**src/rtl/ide_sector_seq_if.sv**
```systemverilog
// Host command, sector-buffer and IDE access-engine signals of the single-sector sequencer.
// The slave modport is the sequencer's view; master is the host/engine side.
interface ide_sector_seq_if;
   logic        start;
   logic        cmd_write;
   logic [27:0] lba;
   logic        busy;
   logic        done;
   logic        error;
   logic [1:0]  err_code;
   logic [7:0]  buf_addr;
   logic        buf_we;
   logic [15:0] buf_dout;
   logic [15:0] buf_din;
   logic        ata_rd;
   logic        ata_wr;
   logic [4:0]  ata_addr;
   logic [15:0] ata_wdata;
   logic [15:0] ata_rdata;
   logic        ata_done;

   modport slave (
      input  start, cmd_write, lba, buf_din, ata_rdata, ata_done,
      output busy, done, error, err_code, buf_addr, buf_we, buf_dout,
             ata_rd, ata_wr, ata_addr, ata_wdata
   );

   modport master (
      output start, cmd_write, lba, buf_din, ata_rdata, ata_done,
      input  busy, done, error, err_code, buf_addr, buf_we, buf_dout,
             ata_rd, ata_wr, ata_addr, ata_wdata
   );
endinterface

```
**src/rtl/ide_sector_seq.sv**
```systemverilog
// Runs one READ SECTORS / WRITE SECTORS command (LBA28, one sector) through a
// register-level IDE access engine, moving 256 words to or from the sector buffer.
module ide_sector_seq #(
   parameter logic [15:0] POLL_LIMIT = 16'hFFFF
) (
   input logic             clk,
   input logic             reset,
   ide_sector_seq_if.slave bus
);

   localparam logic [4:0] RegData   = 5'h10;
   localparam logic [4:0] RegCount  = 5'h12;
   localparam logic [4:0] RegLba0   = 5'h13;
   localparam logic [4:0] RegLba1   = 5'h14;
   localparam logic [4:0] RegLba2   = 5'h15;
   localparam logic [4:0] RegDev    = 5'h16;
   localparam logic [4:0] RegStatus = 5'h17;

   typedef enum logic [3:0] {
      StIdle, StRdy, StTfCnt, StTfL0, StTfL1, StTfL2, StTfDev, StTfCmd,
      StDrq, StXfer, StEnd, StFin, StFail
   } state_t;

   // PhIssue is also the mandatory idle cycle between two engine requests.
   typedef enum logic [1:0] {PhIssue, PhLoad, PhWait} phase_t;

   state_t      state_q, state_d;
   phase_t      ph_q, ph_d;
   logic [15:0] poll_q, poll_d, poll_inc;
   logic [7:0]  word_q, word_d;
   logic [27:0] lba_q, lba_d;
   logic        wr_q, wr_d;
   logic        busy_q, busy_d, done_q, done_d, error_q, error_d;
   logic [1:0]  err_code_q, err_code_d;
   logic [7:0]  buf_addr_q, buf_addr_d;
   logic        buf_we_q, buf_we_d;
   logic [15:0] buf_dout_q, buf_dout_d;
   logic        ata_rd_q, ata_rd_d, ata_wr_q, ata_wr_d;
   logic [4:0]  ata_addr_q, ata_addr_d;
   logic [15:0] ata_wdata_q, ata_wdata_d;

   logic        acc_write, issue, poll_step, go_fin, go_fail;
   logic [4:0]  acc_addr;
   logic [15:0] acc_data;
   logic [1:0]  fail_code;
   logic        st_bsy, st_drq, st_err;

   assign st_bsy = bus.ata_rdata[7];
   assign st_drq = bus.ata_rdata[3];
   assign st_err = bus.ata_rdata[0];

   always_ff @(posedge clk or posedge reset) begin
      if (reset) begin
         state_q     <= StIdle;
         ph_q        <= PhIssue;
         poll_q      <= '0;
         word_q      <= '0;
         lba_q       <= '0;
         wr_q        <= 1'b0;
         busy_q      <= 1'b0;
         done_q      <= 1'b0;
         error_q     <= 1'b0;
         err_code_q  <= '0;
         buf_addr_q  <= '0;
         buf_we_q    <= 1'b0;
         buf_dout_q  <= '0;
         ata_rd_q    <= 1'b0;
         ata_wr_q    <= 1'b0;
         ata_addr_q  <= '0;
         ata_wdata_q <= '0;
      end else begin
         state_q     <= state_d;
         ph_q        <= ph_d;
         poll_q      <= poll_d;
         word_q      <= word_d;
         lba_q       <= lba_d;
         wr_q        <= wr_d;
         busy_q      <= busy_d;
         done_q      <= done_d;
         error_q     <= error_d;
         err_code_q  <= err_code_d;
         buf_addr_q  <= buf_addr_d;
         buf_we_q    <= buf_we_d;
         buf_dout_q  <= buf_dout_d;
         ata_rd_q    <= ata_rd_d;
         ata_wr_q    <= ata_wr_d;
         ata_addr_q  <= ata_addr_d;
         ata_wdata_q <= ata_wdata_d;
      end
   end

   always_comb begin
      state_d     = state_q;
      ph_d        = ph_q;
      poll_d      = poll_q;
      word_d      = word_q;
      lba_d       = lba_q;
      wr_d        = wr_q;
      done_d      = 1'b0;
      error_d     = error_q;
      err_code_d  = err_code_q;
      buf_addr_d  = buf_addr_q;
      buf_we_d    = 1'b0;
      buf_dout_d  = buf_dout_q;
      ata_rd_d    = ata_rd_q;
      ata_wr_d    = ata_wr_q;
      ata_addr_d  = ata_addr_q;
      ata_wdata_d = ata_wdata_q;
      poll_inc    = poll_q + 16'd1;
      issue       = 1'b0;
      poll_step   = 1'b0;
      go_fin      = 1'b0;
      go_fail     = 1'b0;
      fail_code   = 2'd0;

      // Engine access belonging to the current state; status polls are the default.
      acc_write = 1'b1;
      acc_addr  = RegStatus;
      acc_data  = 16'h0000;
      unique case (state_q)
         StTfCnt: begin acc_addr = RegCount; acc_data = 16'h0001; end
         StTfL0:  begin acc_addr = RegLba0;  acc_data = {8'h00, lba_q[7:0]}; end
         StTfL1:  begin acc_addr = RegLba1;  acc_data = {8'h00, lba_q[15:8]}; end
         StTfL2:  begin acc_addr = RegLba2;  acc_data = {8'h00, lba_q[23:16]}; end
         StTfDev: begin acc_addr = RegDev;   acc_data = {8'h00, 4'b1110, lba_q[27:24]}; end
         StTfCmd: acc_data = {8'h00, wr_q ? 8'h30 : 8'h20};
         StXfer:  begin acc_write = wr_q; acc_addr = RegData; acc_data = bus.buf_din; end
         default: acc_write = 1'b0;
      endcase

      unique case (state_q)
         StIdle: begin
            if (bus.start) begin
               state_d    = StRdy;
               ph_d       = PhIssue;
               poll_d     = '0;
               lba_d      = bus.lba;
               wr_d       = bus.cmd_write;
               error_d    = 1'b0;
               err_code_d = 2'd0;
            end
         end
         StFin, StFail: state_d = StIdle;
         default: begin
            unique case (ph_q)
               // Write transfers spend PhIssue waiting for buf_din to follow buf_addr.
               PhIssue: begin
                  if (state_q == StXfer && wr_q) ph_d = PhLoad;
                  else                           issue = 1'b1;
               end
               PhLoad: issue = 1'b1;
               PhWait: begin
                  if (bus.ata_done) begin
                     ata_rd_d = 1'b0;
                     ata_wr_d = 1'b0;
                     ph_d     = PhIssue;
                     unique case (state_q)
                        StRdy: begin
                           if (!st_bsy) state_d = StTfCnt;
                           else         poll_step = 1'b1;
                        end
                        StTfCnt: state_d = StTfL0;
                        StTfL0:  state_d = StTfL1;
                        StTfL1:  state_d = StTfL2;
                        StTfL2:  state_d = StTfDev;
                        StTfDev: state_d = StTfCmd;
                        StTfCmd: begin state_d = StDrq; poll_d = '0; end
                        StDrq: begin
                           if (!st_bsy && st_drq) begin
                              state_d    = StXfer;
                              word_d     = '0;
                              buf_addr_d = '0;
                           end else if (!st_bsy && st_err) begin
                              go_fail   = 1'b1;
                              fail_code = 2'd1;
                           end else begin
                              poll_step = 1'b1;
                           end
                        end
                        StXfer: begin
                           if (!wr_q) begin
                              buf_dout_d = bus.ata_rdata;
                              buf_we_d   = 1'b1;
                              buf_addr_d = word_q;
                           end
                           if (word_q == 8'hFF) begin
                              if (wr_q) begin
                                 state_d = StEnd;
                                 poll_d  = '0;
                              end else begin
                                 go_fin = 1'b1;
                              end
                           end else begin
                              word_d = word_q + 8'd1;
                              if (wr_q) buf_addr_d = word_q + 8'd1;
                           end
                        end
                        StEnd: begin
                           if (st_bsy) begin
                              poll_step = 1'b1;
                           end else if (st_err) begin
                              go_fail   = 1'b1;
                              fail_code = 2'd1;
                           end else begin
                              go_fin = 1'b1;
                           end
                        end
                        default: ;
                     endcase
                  end
               end
               default: ph_d = PhIssue;
            endcase
         end
      endcase

      if (issue) begin
         ata_rd_d    = !acc_write;
         ata_wr_d    = acc_write;
         ata_addr_d  = acc_addr;
         ata_wdata_d = acc_data;
         ph_d        = PhWait;
      end

      if (poll_step) begin
         if (poll_inc == POLL_LIMIT) begin
            go_fail   = 1'b1;
            fail_code = 2'd2;
         end else begin
            poll_d = poll_inc;
         end
      end

      if (go_fail) begin
         state_d    = StFail;
         done_d     = 1'b1;
         error_d    = 1'b1;
         err_code_d = fail_code;
      end else if (go_fin) begin
         state_d = StFin;
         done_d  = 1'b1;
      end

      busy_d = (state_d != StIdle);
   end

   assign bus.busy      = busy_q;
   assign bus.done      = done_q;
   assign bus.error     = error_q;
   assign bus.err_code  = err_code_q;
   assign bus.buf_addr  = buf_addr_q;
   assign bus.buf_we    = buf_we_q;
   assign bus.buf_dout  = buf_dout_q;
   assign bus.ata_rd    = ata_rd_q;
   assign bus.ata_wr    = ata_wr_q;
   assign bus.ata_addr  = ata_addr_q;
   assign bus.ata_wdata = ata_wdata_q;

endmodule

```
**src/flat_wrapper.sv**
```systemverilog
// flat-port wrapper written by rule: the top's interface ports become plain ports
module ide_sector_seq_flat 
#(
   parameter logic [15:0] POLL_LIMIT = 16'hFFFF
)
  (clk, reset, bus_start, bus_cmd_write, bus_lba, bus_buf_din, bus_ata_rdata, bus_ata_done, bus_busy, bus_done, bus_error, bus_err_code, bus_buf_addr, bus_buf_we, bus_buf_dout, bus_ata_rd, bus_ata_wr, bus_ata_addr, bus_ata_wdata);
  ide_sector_seq_if bus_i ();
  input logic clk;
  input logic reset;
  input wire logic [$bits(bus_i.start)-1:0] bus_start;
  input wire logic [$bits(bus_i.cmd_write)-1:0] bus_cmd_write;
  input wire logic [$bits(bus_i.lba)-1:0] bus_lba;
  input wire logic [$bits(bus_i.buf_din)-1:0] bus_buf_din;
  input wire logic [$bits(bus_i.ata_rdata)-1:0] bus_ata_rdata;
  input wire logic [$bits(bus_i.ata_done)-1:0] bus_ata_done;
  output wire logic [$bits(bus_i.busy)-1:0] bus_busy;
  output wire logic [$bits(bus_i.done)-1:0] bus_done;
  output wire logic [$bits(bus_i.error)-1:0] bus_error;
  output wire logic [$bits(bus_i.err_code)-1:0] bus_err_code;
  output wire logic [$bits(bus_i.buf_addr)-1:0] bus_buf_addr;
  output wire logic [$bits(bus_i.buf_we)-1:0] bus_buf_we;
  output wire logic [$bits(bus_i.buf_dout)-1:0] bus_buf_dout;
  output wire logic [$bits(bus_i.ata_rd)-1:0] bus_ata_rd;
  output wire logic [$bits(bus_i.ata_wr)-1:0] bus_ata_wr;
  output wire logic [$bits(bus_i.ata_addr)-1:0] bus_ata_addr;
  output wire logic [$bits(bus_i.ata_wdata)-1:0] bus_ata_wdata;
  assign bus_i.start = bus_start;
  assign bus_i.cmd_write = bus_cmd_write;
  assign bus_i.lba = bus_lba;
  assign bus_i.buf_din = bus_buf_din;
  assign bus_i.ata_rdata = bus_ata_rdata;
  assign bus_i.ata_done = bus_ata_done;
  assign bus_busy = bus_i.busy;
  assign bus_done = bus_i.done;
  assign bus_error = bus_i.error;
  assign bus_err_code = bus_i.err_code;
  assign bus_buf_addr = bus_i.buf_addr;
  assign bus_buf_we = bus_i.buf_we;
  assign bus_buf_dout = bus_i.buf_dout;
  assign bus_ata_rd = bus_i.ata_rd;
  assign bus_ata_wr = bus_i.ata_wr;
  assign bus_ata_addr = bus_i.ata_addr;
  assign bus_ata_wdata = bus_i.ata_wdata;
  ide_sector_seq #(.POLL_LIMIT(POLL_LIMIT)) u_core (.clk(clk), .reset(reset), .bus(bus_i));
endmodule
```
**config.mk**
```make
export PLATFORM = asap7
export DESIGN_NAME = ide_sector_seq_flat
export DESIGN_NICKNAME = d
export VERILOG_FILES = /design/src/rtl/ide_sector_seq_if.sv /design/src/rtl/ide_sector_seq.sv /design/src/flat_wrapper.sv
export SDC_FILE = /design/constraint.sdc
export NUM_CORES = 1
export LEC_CHECK = 0
export BUFFER_PORTS_ARGS = -buffer_cell BUFx2_ASAP7_75t_R
export CAP_MARGIN = 0
export CORE_MARGIN = 1
export CORE_UTILIZATION = 60
export CORNER = WC
export DETAILED_ROUTE_END_ITERATION = 8
export GPL_TIMING_DRIVEN = 0
export PLACE_DENSITY = 0.92
export REMOVE_ABC_BUFFERS = 1
export SYNTH_ARGS = -nofsm -noshare
export SYNTH_HDL_FRONTEND = slang
export SYNTH_SLANG_ARGS = --single-unit
```
**constraint.sdc**
```tcl
# times in ps, capacitances in fF
create_clock -name clk -period 1070 [get_ports clk]
set_input_delay 160.5 -clock clk [delete_from_list [all_inputs] [get_ports clk]]
set_output_delay 160.5 -clock clk [all_outputs]
set_load 2 [all_outputs]
```
==> metrics.csv, run 1 <==
stage;metric;value;unit
clocking;clock sink total;111;
setup_path;Worst path top cell family by delay;simple AND/OR/NAND/NOR gates;
clocking;# Post-CTS Setup Buffers;0;
synth;Ys Warns;1;
final_layout;ANT cells;0;
grt;GRT overflow;0;
setup_path;CP dominant cell by count;NOR2x1;
setup_path;Buffers & Inverters on Critical Path;0;
timing;Worst Max-Slew Pin Slew;307;ps
power_and_ir_drop;Clk pwr share;0.121;
timing;# setup viols final;0;
power_and_ir_drop;sequential cell fraction of total power;0.368;
final_layout;non-filler cells, final;954;
route;Post-Route WL;1860;um
grt;gr usage total;0.111;
synth;sequential fraction of the synthesis area;0.461;
setup_path;crit path kind;flop to flop;
synth;area share of fa/ha/maj cells after synthesis;0;
setup_path;Worst Setup SP;u_core.state_q[3];
synth;leading area contributor after synthesis;DFFASRHQNx1;
setup_path;crit-path cells;NOR2x1 > AND3x1 > AOI21x1 > NAND2x1 > AOI221x1 > NOR2x1;
synth;Yosys cell types;36;
synth;synthesized area per cell;0.138;um^2
final_layout;Area Growth Syn to Fin;17.1;%
setup_path;WP data required;1139;ps
timing;Final min period;866;ps
setup_path;CP Max Fanout;27;
clocking;clock latency on the worst-skew pair;100;ps
clocking;Clock transition at path regs;50;ps
power_and_ir_drop;Pleak;1080;nW
setup_path;reg2reg start;u_core.state_q[3];
synth;ys async rst share;1.00;
power_and_ir_drop;Cell Pwr Density;3750;nW/um^2
route;post-DR wirelength/cell;1.95;um
synth;synth top area cells;DFFASRHQNx1 (46%), OA21x2 (7.6%), AO21x1 (6.3%);
die;full die area;206;um^2
synth;share of the synthesized area in the top cell type;0.461;
power_and_ir_drop;Peak supply drop;1.25;mV
timing;Final Max Tran Viols;0;
synth;largest family of logic cells by synthesized area;compound AO/OA/AOI/OAI gates;
timing;fmax;1150;MHz
final_layout;layout cell share with drive strength beyond 1;0.329;
route;via count;6759;
worst_hold_path;Tightest Hold Check Type;primary input to async pin;
power_and_ir_drop;Switching Power;0.000162;W
timing;Post-Route Setup TNS;0;ps
synth;#FFs+latches synth;111;
timing;setup slack after layout;204;ps
synth;synthesized instance count;661;
clocking;root buf cell;BUFx4;
synth;simple-gate portion of the synthesized area;0.187;
placement;Cell Count Post-Placement;936;
grt;first-pass GRT wire length;3010;um
die;Core Area;149;um^2
die;Initial Util;0.613;
timing;RSZ-0062 raised after global routing;no;
die;Die Ht;14.3;um
placement;DP Wirelength;1380;um
route;Vias per Instance;7.08;
route;Residual DRC;0;
clocking;post_cts resized;0;
synth;Post-Syn Area;91.3;um^2
setup_path;crit path launch type;flop;
setup_path;CP endpoint kind;flop;
power_and_ir_drop;Gate power share;0.511;
placement;gpl congestion;0.571;
grt;number of global-route vias before repair;6338;
power_and_ir_drop;Internal Pwr Total;0.000237;W
clocking;CTS Hold Buffers Added;0;
setup_path;crit path max-delay cell type;DFFASRHQNx1;
timing;final hold viol count;0;
status;status;completed;
die;DIE WIDTH;14.3;um
timing;relative slew slack;0.0419;
final_layout;FILL cells;782;
setup_path;slowest stage delay, CP;192;ps
route;Post-DRT Antenna Nets;0;
clocking;total CTS buffers;9;
die;IO Count;118;
route;drt pass-1 iters;4;
placement;dpl ws;212;ps
placement;Port Buf Inserts;116;
synth;ys flop type;DFFASRHQNx1;
power_and_ir_drop;Switching Fraction;0.405;
route;DRT iter0 DRCs;224;
die;# rows;45;
clocking;TritonCTS clock tree;built;
setup_path;CP arrival;935;ps
run;max cap viols;0;
synth;xor and xnor area share after synthesis;0.0141;
synth;Compound-Gate Fraction of Synth Area;0.249;
timing;clock skew;7.96;ps
final_layout;nets;924;
clocking;H-tree depth;3;
timing;fin crit share;0.809;
grt;largest net degree at the start of global routing;43;
power_and_ir_drop;overall power;0.000401;W
clocking;Max clock buf depth;2;
==> state kept, by name, summed over array words and instances, names as in the netlist <==
signal / cells
u_core.bus.ata_addr: 4
u_core.bus.error: 1
u_core.bus.busy: 1
u_core.bus.buf_dout: 16
u_core.ph_q: 2
u_core.bus.buf_we: 1
u_core.poll_q: 16
u_core.bus.buf_addr: 8
u_core.bus.ata_rd: 1
u_core.bus.ata_wdata: 16
u_core.wr_q: 1
u_core.bus.done: 1
u_core.state_q: 4
u_core.lba_q: 28
u_core.bus.ata_wr: 1
u_core.bus.err_code: 2
u_core.word_q: 8
==> path summary, 6_finish.rpt <==
kind	endpoint	cells after the start	slack (ps)
max	u_core.bus.ata_wr	6	204
min	u_core.poll_q[3]	2	81
max reg2reg	u_core.bus.ata_wr	6	204
min reg2reg	u_core.bus.ata_wdata[6]	1	82
max in group asynchronous	u_core.lba_q[5]	4	818
min in group clk	u_core.bus.ata_wdata[6]	1	82
==> cells by family after synthesis <==
logic type             count (synthesis)
buffers and inverters                144
AND/OR/NAND/NOR                      184
other                                  2
flip-flops                           111
AO/OA/AOI/OAI                        212
XOR/XNOR                               8
==> synth_stat cells, types with 2 or more instances <==
cell / number
AND3x1: 27
OR5x1: 5
AND2x2: 18
AO22x1: 2
AO222x2: 6
XOR2x2: 2
BUFx6f: 3
BUFx2: 43
DFFASRHQNx1: 111
NAND2x1: 41
OA211x2: 11
BUFx3: 4
AND5x1: 2
OR2x2: 24
OAI21x1: 16
AOI21x1: 12
NOR2x1: 18
AOI221x1: 2
XNOR2x2: 6
OR4x1: 9
AND4x1: 6
AO32x1: 17
AO21x1: 66
AO221x1: 5
INVx2: 2
OAI22x1: 5
INVx1: 92
OA21x2: 68
OR3x1: 26
NOR3x1: 6
==> worst reg2reg max path, delay by kind of cell (launching register included) <==
kind	cells	stage delay (ps)
DFF	1	192
and+or+nand+nor	4	432
AOI/OAI and AO/OA	2	211
==> power by group through the flow <==
stage               combinational (W)  sequential, W   clock, W
global route                 0.000214       0.000149  0.0000522
CTS                          0.000199       0.000150  0.0000493
global placement             0.000187       0.000155          0
floorplan                    0.000153       0.000151          0
detailed placement           0.000198       0.000152          0
finish                       0.000205       0.000147  0.0000485
==> cell type report <==
type                            instances  area [um^2]  share of cell area
Clock inverter                          7        0.700             0.00655
Sequential cell                       111         42.1               0.394
Inverter                               94         4.18              0.0391
Timing Repair Buffer                  127         10.4              0.0974
Tap cell                               90         2.62              0.0245
Multi-Input combinational cell        404         41.1               0.384
Clock buffer                            9        0.919             0.00859
Tie cell                              112         4.90              0.0458
==> metrics by stage <==
stage | cell area (um^2) | hold WS, ps | util
2_1_floorplan | 92.2 | 79.1 | -
3_3_place_gp | 103 | 83.2 | 0.693
3_5_place_dp | 105 | 83.9 | 0.705
4_1_cts | 107 | 80.6 | 0.716
5_1_grt | 107 | 73.9 | 0.718
6_report | 107 | 81.2 | 0.718
==> routing by layer <==
layer  global-route usage  part of all wire  vias up  routed length, um
M1                      -                 -     2535                  -
M2                  0.257              0.34     3628                627
M3                  0.223              0.50      520                927
M4                 0.0310              0.13       76                233
M5                 0.0365             0.038        0                 70
M6                      0                 0        0                  0
M7                      0                 0        -                  0
==> layout by cell type (no fill, tap or decap), types with 6 or more instances in the layout <==
cell type,synthesis,routed
AO222x2,6,6
BUFx4,0,9
BUFx2,43,116
OR3x1,26,26
NOR2x1,18,18
TIEHIx1,1,111
INVx1,92,91
OA211x2,11,11
OR2x2,24,24
XNOR2x2,6,6
AOI21x1,12,12
OAI21x1,16,16
BUFx6f,3,9
NOR3x1,6,6
OR4x1,9,9
OA21x2,68,68
AND4x1,6,6
AO21x1,66,66
NAND2x1,41,41
AND3x1,27,27
DFFASRHQNx1,111,111
AO32x1,17,17
AND2x2,18,18
(Power assumes the default switching activity.)
==> run 2: changes to the inputs <==
Settings changed: CORE_UTILIZATION 60 to 52, PLACE_DENSITY 0.92 to 0.86.
Clock period 1070 ps to 750 ps, I/O delays scaled along.
==> run 2 against run 1 <==
Net effect:
- via count is 1.0% higher
- power is 43% higher
- hold slack lost 47 ps
- non-clock buffer count grew 2
- count of clock-buffer cells in the layout up 1
- first-iteration DRC count down 13%
- clock power up 41%
- largest cell class unchanged
==> metrics.csv, run 2 (synthesized netlist as in run 1, its figures left out) <==
stage;metric;value;unit;change
status;status;completed;;unchanged
timing;fmax;1380;MHz;was 1150 MHz
setup_path;Worst path top cell family by delay;flip-flops;;was simple AND/OR/NAND/NOR gates
setup_path;slowest stage delay, CP;183;ps;was 192 ps
placement;Port Buf Inserts;116;;unchanged
grt;gr usage total;0.0993;;was 0.111
final_layout;layout cell share with drive strength beyond 1;0.333;;was 0.329
power_and_ir_drop;Pleak;1080;nW;about the same
placement;placed cell areas;106;um^2;was 105 um^2
worst_hold_path;Tightest Hold Check Type;primary input to async pin;;unchanged
placement;DP Wirelength;1390;um;was 1380 um
die;Initial Util;0.535;;was 0.613
power_and_ir_drop;Cell Pwr Density;5320;nW/um^2;was 3750 nW/um^2
placement;dpl ws;-80.2;ps;was 212 ps
grt;largest net degree at the start of global routing;41;;was 43
final_layout;nets;926;;was 924
timing;Final Max Tran Viols;0;;unchanged
setup_path;crit path max-delay cell type;DFFASRHQNx1;;unchanged
power_and_ir_drop;Peak supply drop;1.89;mV;was 1.25 mV
setup_path;Buffers & Inverters on Critical Path;1;;was 0
route;drt pass-1 iters;4;;unchanged
setup_path;CP arrival;797;ps;was 935 ps
timing;fin crit share;0.967;;was 0.809
grt;first-pass GRT wire length;2990;um;was 3010 um
placement;gpl congestion;0.551;;was 0.571
timing;setup slack after layout;24.6;ps;was 204 ps
die;full die area;233;um^2;was 206 um^2
die;Core Area;171;um^2;was 149 um^2
timing;final hold viol count;0;;unchanged
final_layout;max FFs per register;28;;unchanged
die;IO Count;118;;unchanged
route;post-DR wirelength/cell;1.95;um;about the same
timing;relative slew slack;0.297;;was 0.0419
route;Residual DRC;0;;unchanged
die;Die Ht;15.3;um;was 14.3 um
clocking;TritonCTS clock tree;built;;unchanged
setup_path;crit path kind;flop to flop;;unchanged
route;Post-Route WL;1880;um;was 1860 um
clocking;Clock transition at path regs;51;ps;was 50 ps
final_layout;Top reg by flops;u_core.lba_q;;unchanged
timing;Worst Max-Slew Pin Slew;225;ps;was 307 ps
setup_path;register-to-register setup slack;25;ps;was 204 ps
final_layout;most common library cell in the layout ignoring fill and taps;BUFx2;;unchanged
route;Vias per Instance;7.10;;was 7.08
final_layout;post-route cell area;108;um^2;was 107 um^2
die;# rows;48;;was 45
setup_path;crit path launch type;flop;;unchanged
run;max cap viols;0;;unchanged
setup_path;Worst Setup SP;u_core.state_q[2];;was u_core.state_q[3]
final_layout;Finished Core Util;0.630;;was 0.718
clocking;clock sink total;111;;unchanged
timing;Final min period;725;ps;was 866 ps
die;DIE WIDTH;15.3;um;was 14.3 um
final_layout;Area Growth Syn to Fin;17.8;%;was 17.1%
setup_path;WP data required;821;ps;was 1139 ps
clocking;Max clock buf depth;2;;unchanged
route;DRT iter0 DRCs;194;;was 224
setup_path;CP Max Fanout;20;;was 27
clocking;root buf cell;BUFx4;;unchanged
clocking;clock latency on the worst-skew pair;101;ps;was 100 ps
timing;RSZ-0062 raised after global routing;no;;unchanged
route;via count;6829;;was 6,759
clocking;H-tree depth;3;;unchanged
route;Post-DRT Antenna Nets;0;;unchanged
final_layout;most frequent cells in the layout;BUFx2 (117), DFFASRHQNx1 (111), TIEHIx1 (111);;was BUFx2 (116), DFFASRHQNx1 (111), TIEHIx1 (111)
setup_path;CP endpoint kind;flop;;unchanged
setup_path;reg2reg start;u_core.state_q[2];;was u_core.state_q[3]
final_layout;ANT cells;0;;unchanged
setup_path;reg2reg path depth;6;;unchanged
setup_path;crit-path cells;XNOR2x2 > AO32x1 > OR2x2 > OR3x1 > INVx2 > OA21x2;;was NOR2x1 > AND3x1 > AOI21x1 > NAND2x1 > AOI221x1 > NOR2x1
timing;clock skew;8.89;ps;was 7.96 ps
grt;number of global-route vias before repair;6222;;was 6,338
setup_path;capturing point of the worst reg2reg path;u_core.bus.buf_dout[5];;was u_core.bus.ata_wr
timing;# setup viols final;0;;unchanged
clocking;CTS Hold Buffers Added;0;;unchanged
grt;GRT overflow;0;;unchanged
clocking;total CTS buffers;9;;unchanged
timing;Post-Route Setup TNS;0;ps;unchanged
==> run 2: cell type report <==
cell class	count	area, um^2
Timing Repair Buffer	129	10.7
Tap cell	96	2.80
Clock inverter	6	0.758
Clock buffer	10	0.991
Multi-Input combinational cell	404	41.2
Fill cell	909	63.2
Tie cell	112	4.90
Sequential cell	111	42.1
Inverter	94	4.18
==> run 2: layer usage <==
layer | wire (um) | vias up | GRT usage
M7 | 0 | - | 0
M6 | 4 | 0 | 0
M5 | 70 | 3 | 0.0304
M4 | 244 | 75 | 0.0290
M3 | 914 | 493 | 0.196
M2 | 643 | 3719 | 0.233
M1 | - | 2539 | -
==> run 2: worst register-to-register path, delay by kind of cell, from the launching register on <==
family          cells  stage delay [ps]
buf+inv             1               93
xor+xnor            1               93
simple gates        2              184
compound gates      2              143
flops               1              183
==> run 2: stage by stage <==
| step | hold slack, ps | instances | total power [W] |
|---|---|---|---|
| after floorplan | 79.1 | 721 | 0.000433 |
| after global placement | 83.4 | 933 | 0.000488 |
| after detailed placement | 84.0 | 945 | 0.000503 |
| after CTS | 32.2 | 961 | 0.000571 |
| after global routing | 26.0 | 962 | 0.000594 |
| final | 34.6 | 962 | 0.000572 |
==> run 2: how the worst max path moves through the flow <==
stage	endpoint	cells after the start	slack [ps]
after floorplan	u_core.bus.ata_wr	5	42
after detailed placement	u_core.bus.ata_wr	6	-80
after CTS	u_core.bus.buf_dout[5]	6	13
after global routing	u_core.bus.buf_dout[5]	6	5
after global placement	u_core.bus.ata_wr	5	-123
final	u_core.bus.buf_dout[5]	6	25
==> run 2: where the power goes <==
part | switching (W) | internal, W
Clock | 0.0000466 | 0.0000218
Sequential | 0.0000314 | 0.000176
Combinational | 0.000153 | 0.000142
==> run 2: timing repair <==
item / CTS / global route
endpoints found under the hold margin: 0 / 0
setup buffers: 0 / 1
endpoints found under the setup margin: 17 / 13
resized for setup: 2 / 0
==> run 3: changes to the inputs <==
Settings changed: CORE_UTILIZATION 52 to 53, CTS_BUF_LIST from default to BUFx4_ASAP7_75t_R BUFx8_ASAP7_75t_R, PLACE_DENSITY 0.86 to 0.87.
==> run 3 against run 2 <==
Net effect:
- setup slack improved by 11 ps
- register-to-register slack improved by 11 ps
- critical path depth increased by 3
- largest power group unchanged
==> metrics.csv, run 3 (synthesized netlist as in run 1, its figures left out) <==
stage;metric;value;unit;change
status;status;completed;;unchanged
die;full die area;229;um^2;was 233 um^2
route;drt pass-1 iters;4;;unchanged
die;Initial Util;0.539;;was 0.535
final_layout;Finished Core Util;0.635;;was 0.630
final_layout;most frequent cells in the layout;BUFx2 (116), DFFASRHQNx1 (111), TIEHIx1 (111);;was BUFx2 (117), DFFASRHQNx1 (111), TIEHIx1 (111)
placement;DP Wirelength;1370;um;was 1390 um
placement;dpl ws;-83.8;ps;was -80.2 ps
setup_path;CP endpoint kind;flop;;unchanged
timing;setup slack after layout;35.3;ps;was 24.6 ps
die;# rows;48;;unchanged
grt;gr usage total;0.100;;was 0.0993
final_layout;Multi-input gate area;41.2;um^2;about the same
grt;largest net degree at the start of global routing;36;;was 41
route;Vias per Instance;7.08;;was 7.10
die;Core Area;169;um^2;was 171 um^2
final_layout;post-route cell area;107;um^2;was 108 um^2
timing;relative slew slack;0.207;;was 0.297
timing;Worst Max-Slew Pin Slew;254;ps;was 225 ps
setup_path;reg2reg path depth;9;;was 6
final_layout;nets;925;;was 926
clocking;CTS Hold Buffers Added;0;;unchanged
route;post-DR wirelength/cell;1.91;um;was 1.95 um
power_and_ir_drop;Cell Pwr Density;5320;nW/um^2;about the same
timing;fin crit share;0.953;;was 0.967
clocking;Max clock buf depth;2;;unchanged
final_layout;register area;42.1;um^2;unchanged
route;Post-Route WL;1840;um;was 1880 um
final_layout;most common library cell in the layout ignoring fill and taps;BUFx2;;unchanged
final_layout;layout cell share with drive strength beyond 1;0.332;;was 0.333
setup_path;CP arrival;784;ps;was 797 ps
final_layout;max FFs per register;28;;unchanged
run;max cap viols;0;;unchanged
die;Die Ht;15.1;um;was 15.3 um
route;Residual DRC;0;;unchanged
clocking;H-tree depth;3;;unchanged
power_and_ir_drop;Pleak;1090;nW;was 1080 nW
setup_path;crit path launch type;flop;;unchanged
die;DIE WIDTH;15.1;um;was 15.3 um
clocking;root buf cell;BUFx4;;unchanged
final_layout;non-filler cells, final;960;;was 962
power_and_ir_drop;Peak supply drop;1.63;mV;was 1.89 mV
timing;final hold viol count;0;;unchanged
timing;clock skew;9.31;ps;was 8.89 ps
clocking;TritonCTS clock tree;built;;unchanged
setup_path;crit path kind;flop to flop;;unchanged
timing;fmax;1400;MHz;was 1380 MHz
timing;# setup viols final;0;;unchanged
timing;Final min period;715;ps;was 725 ps
setup_path;WP data required;820;ps;was 821 ps
grt;first-pass GRT wire length;2970;um;was 2990 um
clocking;clock latency on the worst-skew pair;102;ps;was 101 ps
grt;number of global-route vias before repair;6188;;was 6,222
clocking;post_cts resized;2;;unchanged
clocking;clock sink total;111;;unchanged
route;Post-DRT Antenna Nets;0;;unchanged
placement;gpl congestion;0.574;;was 0.551
clocking;total CTS buffers;9;;unchanged
placement;Cell Count Post-Placement;945;;unchanged
worst_hold_path;Tightest Hold Check Type;primary input to async pin;;unchanged
final_layout;FILL cells;842;;was 909
route;via count;6798;;was 6,829
final_layout;ANT cells;0;;unchanged
placement;placed cell areas;106;um^2;about the same
final_layout;Top reg by flops;u_core.lba_q;;unchanged
final_layout;Area Growth Syn to Fin;17.7;%;was 17.8%
setup_path;CP Max Fanout;22;;was 20
grt;GRT overflow;0;;unchanged
clocking;Clock transition at path regs;46;ps;was 51 ps
die;IO Count;118;;unchanged
route;DRT iter0 DRCs;213;;was 194
clocking;# Post-CTS Setup Buffers;0;;unchanged
placement;Port Buf Inserts;116;;unchanged
power_and_ir_drop;overall power;0.000572;W;about the same
timing;Final Max Tran Viols;0;;unchanged
timing;RSZ-0062 raised after global routing;no;;unchanged
## run 3: path summary, 6_finish.rpt
| check | end | start | slack, ps |
|---|---|---|---|
| hold reg to reg | u_core.bus.ata_wdata[6] | u_core.bus.ata_wdata[6] | 83 |
| setup reg to reg | u_core.bus.ata_wr | u_core.state_q[1] | 35 |
| max in group asynchronous | u_core.lba_q[11] | reset | 589 |
| hold / removal | u_core.bus.buf_dout[6] | reset | 18 |
| min in group clk | u_core.lba_q[21] | bus_lba[21] | 35 |
| setup / recovery | u_core.bus.ata_wr | u_core.state_q[1] | 35 |
## run 3: worst max-delay path, cell delays in order, from the launching register on
cell	delay, ps
DFFASRHQNx1	140
BUFx6f	53
BUFx6f	36
BUFx6f	33
INVx2	40
AO32x1	97
AOI21x1	79
NAND2x2	107
AOI221x1	67
NOR2x1	28
## run 3: per-stage QoR
| step | setup TNS, ps | hold WS (ps) |
|---|---|---|
| 3_3_place_gp | -9015 | 83.4 |
| 6_report | 0 | 18.3 |
| 3_5_place_dp | -707 | 84.2 |
| 4_1_cts | 0 | 15.4 |
| 2_1_floorplan | 0 | 79.1 |
| 5_1_grt | 0 | 10.5 |
## run 3: area by class of cell
type	instances	area share
tie cells	112	0.0456
multi-input cells	404	0.383
well taps	96	0.0260
clock inverters	4	0.00339
repair buffers	128	0.0998
clock buffers	11	0.0118
inverters	94	0.0389
flip-flops and latches	111	0.391
## run 3: layer usage
metal	wire (um)	GRT usage	vias to the layer above
M3	888	0.192	508
M5	82	0.0364	0
M7	0	0	-
M6	0	0	0
M1	-	-	2536
M2	636	0.235	3665
M4	228	0.0289	89
## run 3: report_power, final
group	leakage, nW	total, W	internal [W]	switching (W)
registers	255	0.000210	0.000176	0.0000333
logic	804	0.000291	0.000141	0.000149
clock network	27.5	0.0000712	0.0000265	0.0000447
